File: config.mk
export PLATFORM = ihp-sg13g2
export DESIGN_NAME = load_store_unit
export DESIGN_NICKNAME = d
export VERILOG_FILES = /design/src/rtl/lsu_pkg.sv /design/src/rtl/lsu_align.sv /design/src/rtl/load_store_unit.sv
export SDC_FILE = /design/constraint.sdc
export NUM_CORES = 1
export LEC_CHECK = 0
export ABC_AREA = 1
export BUFFER_PORTS_ARGS = -buffer_cell sg13g2_buf_2
export CAP_MARGIN = 20
export CORE_MARGIN = 22
export CORE_UTILIZATION = 58
export DETAILED_ROUTE_END_ITERATION = 10
export PLACE_DENSITY = 0.88
export SYNTH_ARGS = -nofsm -noshare
export SYNTH_HDL_FRONTEND = slang
export SYNTH_SLANG_ARGS = --single-unit
File: constraint.sdc
create_clock -name clk -period 3 [get_ports clk]
set_input_delay 0.15 -clock clk [delete_from_list [all_inputs] [get_ports clk]]
set_output_delay 0.15 -clock clk [all_outputs]
set_load 0.005 [all_outputs]
File: src/rtl/lsu_pkg.sv
// Shared encodings for the load/store unit: access sizes, FSM states and
// the request legality check applied when a request is accepted.
package lsu_pkg;

    localparam logic [1:0] SIZE_BYTE = 2'b00;
    localparam logic [1:0] SIZE_HALF = 2'b01;
    localparam logic [1:0] SIZE_WORD = 2'b10;
    localparam logic [1:0] SIZE_BAD  = 2'b11;

    typedef enum logic [2:0] {
        IDLE,
        RD,
        WR,
        DONE,
        FAULT
    } lsu_state_e;

    // A request is illegal if its size code is unused, it is misaligned for
    // its size, or it falls outside the populated memory.
    function automatic logic req_illegal(input logic [1:0]  size,
                                         input logic [31:0] addr,
                                         input logic [31:0] mem_bytes);
        logic bad;
        bad = 1'b0;
        if (size == SIZE_BAD)
            bad = 1'b1;
        if (size == SIZE_HALF && addr[0] != 1'b0)
            bad = 1'b1;
        if (size == SIZE_WORD && addr[1:0] != 2'b00)
            bad = 1'b1;
        if (addr >= mem_bytes)
            bad = 1'b1;
        return bad;
    endfunction

endpackage

File: src/rtl/lsu_align.sv
// Byte/half lane steering: extracts and extends load data from a bus word and
// merges sub-word store data into a previously read bus word.
module lsu_align
    import lsu_pkg::*;
(
    input  logic [31:0] word,
    input  logic [1:0]  addr_lo,
    input  logic [1:0]  size,
    input  logic        is_unsigned,
    input  logic [31:0] st_data,
    output logic [31:0] ld_val,
    output logic [31:0] st_word
);

    logic [7:0]  byte_lane;
    logic [15:0] half_lane;
    logic        sign_fill;

    always_comb begin
        byte_lane = word[{addr_lo, 3'b000} +: 8];
        half_lane = addr_lo[1] ? word[31:16] : word[15:0];
        sign_fill = 1'b0;
        ld_val    = word;
        st_word   = st_data;
        case (size)
            SIZE_BYTE: begin
                sign_fill = ~is_unsigned & byte_lane[7];
                ld_val    = {{24{sign_fill}}, byte_lane};
                st_word   = word;
                st_word[{addr_lo, 3'b000} +: 8] = st_data[7:0];
            end
            SIZE_HALF: begin
                sign_fill = ~is_unsigned & half_lane[15];
                ld_val    = {{16{sign_fill}}, half_lane};
                st_word   = addr_lo[1] ? {st_data[15:0], word[15:0]}
                                       : {word[31:16], st_data[15:0]};
            end
            default: begin
                ld_val  = word;
                st_word = st_data;
            end
        endcase
    end

endmodule

File: src/rtl/load_store_unit.sv
// Multi-cycle load/store unit: one request at a time over a req/ack word bus,
// sub-word stores by read-modify-write, per-phase ack timeout into sticky FAULT.
//
//   state | meaning
//   IDLE  | waiting for start; request latched and checked here
//   RD    | bus read phase (loads and sub-word stores)
//   WR    | bus write phase (merged word or full store word)
//   DONE  | one-cycle completion pulse
//   FAULT | illegal request or bus timeout; held until reset
module load_store_unit
    import lsu_pkg::*;
#(
    parameter int unsigned MEM_BYTES = 4096,
    parameter int unsigned TIMEOUT   = 255
) (
    input  logic        clk,
    input  logic        reset,
    input  logic        start,
    input  logic        write,
    input  logic [2:0]  op,
    input  logic [31:0] addr,
    input  logic [31:0] wdata,
    output logic [31:0] rdata,
    output logic        done,
    output logic        busy,
    output logic        fault,
    output logic        bus_req,
    output logic        bus_we,
    output logic [31:0] bus_addr,
    output logic [31:0] bus_wdata,
    input  logic [31:0] bus_rdata,
    input  logic        bus_ack
);

    localparam logic [31:0] MEM_LIMIT = 32'(MEM_BYTES);
    localparam logic [7:0]  WAIT_LAST = 8'(TIMEOUT - 1);

    lsu_state_e  state_q, state_d;
    logic        write_q, write_d;
    logic [2:0]  op_q, op_d;
    logic [31:0] addr_q, addr_d;
    logic [31:0] wdata_q, wdata_d;
    logic [31:0] rdata_q, rdata_d;
    logic [7:0]  wait_q, wait_d;

    logic [31:0] ld_val;
    logic [31:0] st_word;
    logic        timed_out;

    lsu_align u_align (
        .word        (bus_rdata),
        .addr_lo     (addr_q[1:0]),
        .size        (op_q[1:0]),
        .is_unsigned (op_q[2]),
        .st_data     (wdata_q),
        .ld_val      (ld_val),
        .st_word     (st_word)
    );

    always_ff @(posedge clk) begin
        if (reset) begin
            state_q <= IDLE;
            write_q <= 1'b0;
            op_q    <= 3'b000;
            addr_q  <= 32'h0;
            wdata_q <= 32'h0;
            rdata_q <= 32'h0;
            wait_q  <= 8'h0;
        end else begin
            state_q <= state_d;
            write_q <= write_d;
            op_q    <= op_d;
            addr_q  <= addr_d;
            wdata_q <= wdata_d;
            rdata_q <= rdata_d;
            wait_q  <= wait_d;
        end
    end

    // Last allowed wait cycle of a phase: no ack here means FAULT next.
    assign timed_out = (wait_q == WAIT_LAST);

    always_comb begin
        state_d = state_q;
        write_d = write_q;
        op_d    = op_q;
        addr_d  = addr_q;
        wdata_d = wdata_q;
        rdata_d = rdata_q;
        wait_d  = 8'h0;

        case (state_q)
            IDLE: begin
                if (start) begin
                    write_d = write;
                    op_d    = op;
                    addr_d  = addr;
                    wdata_d = wdata;
                    if (req_illegal(op[1:0], addr, MEM_LIMIT))
                        state_d = FAULT;
                    else if (write && op[1:0] == SIZE_WORD)
                        state_d = WR;
                    else
                        state_d = RD;
                end
            end
            RD: begin
                if (bus_ack) begin
                    if (write_q) begin
                        wdata_d = st_word;
                        state_d = WR;
                    end else begin
                        rdata_d = ld_val;
                        state_d = DONE;
                    end
                end else if (timed_out) begin
                    state_d = FAULT;
                end else begin
                    wait_d = wait_q + 8'd1;
                end
            end
            WR: begin
                if (bus_ack)
                    state_d = DONE;
                else if (timed_out)
                    state_d = FAULT;
                else
                    wait_d = wait_q + 8'd1;
            end
            DONE: begin
                state_d = IDLE;
            end
            FAULT: begin
                state_d = FAULT;
            end
            default: begin
                state_d = IDLE;
            end
        endcase
    end

    assign bus_req   = (state_q == RD) || (state_q == WR);
    assign bus_we    = (state_q == WR);
    assign bus_addr  = {addr_q[31:2], 2'b00};
    assign bus_wdata = wdata_q;
    assign rdata     = rdata_q;
    assign done      = (state_q == DONE);
    assign busy      = (state_q != IDLE);
    assign fault     = (state_q == FAULT);

endmodule

==> results.md <==
- Ant. Diodes: 0
- Setup crit start: state_q[2]$_SDFFE_PP0P_
- Post-synthesis sequential area ratio: 46.2%
- FF-to-FF Start: state_q[2]$_SDFFE_PP0P_
- Max Slew Vio Count: 0
- Initial antenna violation count: 0
- Hold Vio Cnt, Final: 0
- RSZ-0062 raised after global routing: no
- VDD IR-drop max: 9.41 mV
- First-pass detailed-route iteration total: 5
- Internal power: 3030 uW
- # setup viols final: 0
- Tightest Pin Transition: 441 ps
- Final ANT Viol Nets: 0
- Util after Layout: 74.9%
- Global-route wire length before repair: 43,400 um
- GRT Total Usage: 11.2%
- Post-synth top flop: dfrbpq_1
- IO Port Bufs: 202
- Commonest non-fill, non-tap cells in the layout: buf_2, nor2_1, o21ai_1, dfrbpq_1, tiehi
- Residual DRC: 0
- Clock transition at path regs: 30 ps
- Sw Share: 18.6%
- Final HPWL DP: 24,400 um
- Clock period minus worst slack: 1750 ps
- Status: finished, violations left
- Vias in the first global route: 6,431
- Largest net degree at the start of global routing: 17
- Clock buffer depth: 2
- # Post-CTS Setup Buffers: 0
- Synth Warn #: 1
- Synth Cell Area: 11,800 sq um
- Max_cap viols: 0
- Critical Path End Type: flip-flop
- Share of cells above drive strength 1: 22.5%
- CP required: 3170 ps
- Worst Path Class, Setup: reg2reg
- Normalized max-slew margin: 82.4%
- Routed WL per cell: 25.2 um
- Core Area: 19,900 sq um
- Grt ovf: 0
- IO Pins: 205
- Failing checks: fanout limit
- Setup TNS: 0 ps
- Die area: 34,800 sq um
- Final Skew: 6.44 ps
- Final WL: 29,600 um
- Chip height: 187 um
- Clock sink total: 111
- Hold crit path type: in2reg
- CTS tree: built
- Reg power frac: 56.9%
- Detailed Route Iter0 Violations: 422
- Switching power: 692 uW
- Syn avg cell area: 13.6 sq um
- Via Count: 6,468
- Clock power frac: 33.1%
- CTS Buf Count: 17
- Layout net count: 1,281
- PostCTS Resize Cnt: 0
- Netlist cell types: 28
- P_leak: 0.394 uW
- Vias/cell: 5.50
- Fmax: 0.572 GHz
- Most common cell after layout, fill and taps aside: buf_2
- Hold path start: addr[3]
- PwrDens: 250 nW/um^2
- Worst skew pair latency: 300 ps
- RD Place Congestion: 0.552
- Starting Density: 59.3%
- CTS Root Buffer Type: buf_8
- Gate Count Post-Synth: 864
- Crit Path Max Fanout: 8
- Hold Buf Count CTS: 0
- Final period util: 58.2%
- TAP cells: 0
- Combinational Power Share: 10.0%
- CP Launch Type: flip-flop
- Synthesis-stage register bit count: 111
- Synth-to-layout area growth: 26.4%
- H-Tree Depth: 4
- Crit path DAT: 1910 ps
- Max-fanout violation count: 1
- Die width: 187 um
- Std cell rows: 37
## registers in the layout, summed over array words and instances (netlist names)
| signal | cells |
|---|---|
| addr_q | 32 |
| wait_q | 8 |
| write_q | 1 |
| state_q | 3 |
| rdata | 32 |
| op_q | 3 |
| bus_wdata | 32 |
## layout make-up
| class | instances | area [sq um] |
|---|---|---|
| fillers | 964 | 4980 |
| flip-flops and latches | 111 | 5440 |
| clock inverters | 1 | 5.44 |
| inverters | 89 | 515 |
| multi-input cells | 578 | 5060 |
| repair buffers | 267 | 2300 |
| clock buffers | 17 | 749 |
| tie cells | 113 | 820 |
## stage by stage
step                setup slack, ps  power, uW  cell area [sq um]  instances  hold slack (ps)
detailed placement             1310       2500              14100       1158              276
global placement               1420       2490              14100       1158              275
finish                         1250       3730              14900       1176             59.8
floorplan                      1930       2360              12600        975              256
CTS                            1270       3740              14900       1176             37.2
global route                   1050       3830              14900       1176             39.6
## critical path, cell delays in order (launching register included)
cell,delay (ps)
dfrbpq_1,240
inv_1,100
nand3_1,80
buf_1,170
buf_1,160
buf_1,160
buf_1,150
buf_1,180
buf_1,190
o21ai_1,90
a21oi_1,90
## synth_stat cells (10+ instances only)
cell | number | area share (%)
o21ai_1 | 119 | 9.2
nor3_1 | 24 | 1.8
nand2_2 | 10 | 0.92
nor2b_1 | 46 | 3.5
nor2_2 | 16 | 1.5
nand3_1 | 11 | 0.85
buf_2 | 11 | 0.85
inv_1 | 80 | 3.7
a21oi_1 | 109 | 8.4
dfrbpq_1 | 111 | 46
a221oi_1 | 13 | 1.6
buf_1 | 62 | 3.8
nand2_1 | 80 | 4.9
nor2_1 | 123 | 7.6
## cell families after synthesis
logic type | count (synthesis) | share of synthesized area [%]
AO/OA/AOI/OAI | 241 | 19.2
AND/OR/NAND/NOR | 337 | 23.8
other | 2 | 0.123
buffers and inverters | 173 | 10.8
flip-flops | 111 | 46.2
## power groups by stage
stage	registers, uW	clock network, uW	logic, uW
5_1_grt	2120	1300	414
6_report	2120	1230	374
2_1_floorplan	2130	0	229
3_3_place_gp	2140	0	357
3_5_place_dp	2140	0	363
4_1_cts	2120	1250	368
## worst paths after layout
check,end,slack [ps],cells after the start
worst max-delay path,addr_q[17]$_SDFFE_PP0P_,1250,10
worst min-delay path,addr_q[3]$_SDFFE_PP0P_,60,3
worst max register to register,addr_q[17]$_SDFFE_PP0P_,1250,10
worst min register to register,wait_q[0]$_SDFF_PP0_,280,1
## layer usage
metal / track usage (%) / up-vias / wire length (um)
Metal5: 0 / - / 20
Metal4: 0.343 / 6 / 1600
Metal1: - / 3378 / -
Metal3: 17.6 / 237 / 13000
Metal2: 28.1 / 2847 / 15000
Note: power is estimated with default switching activity, not from simulation.
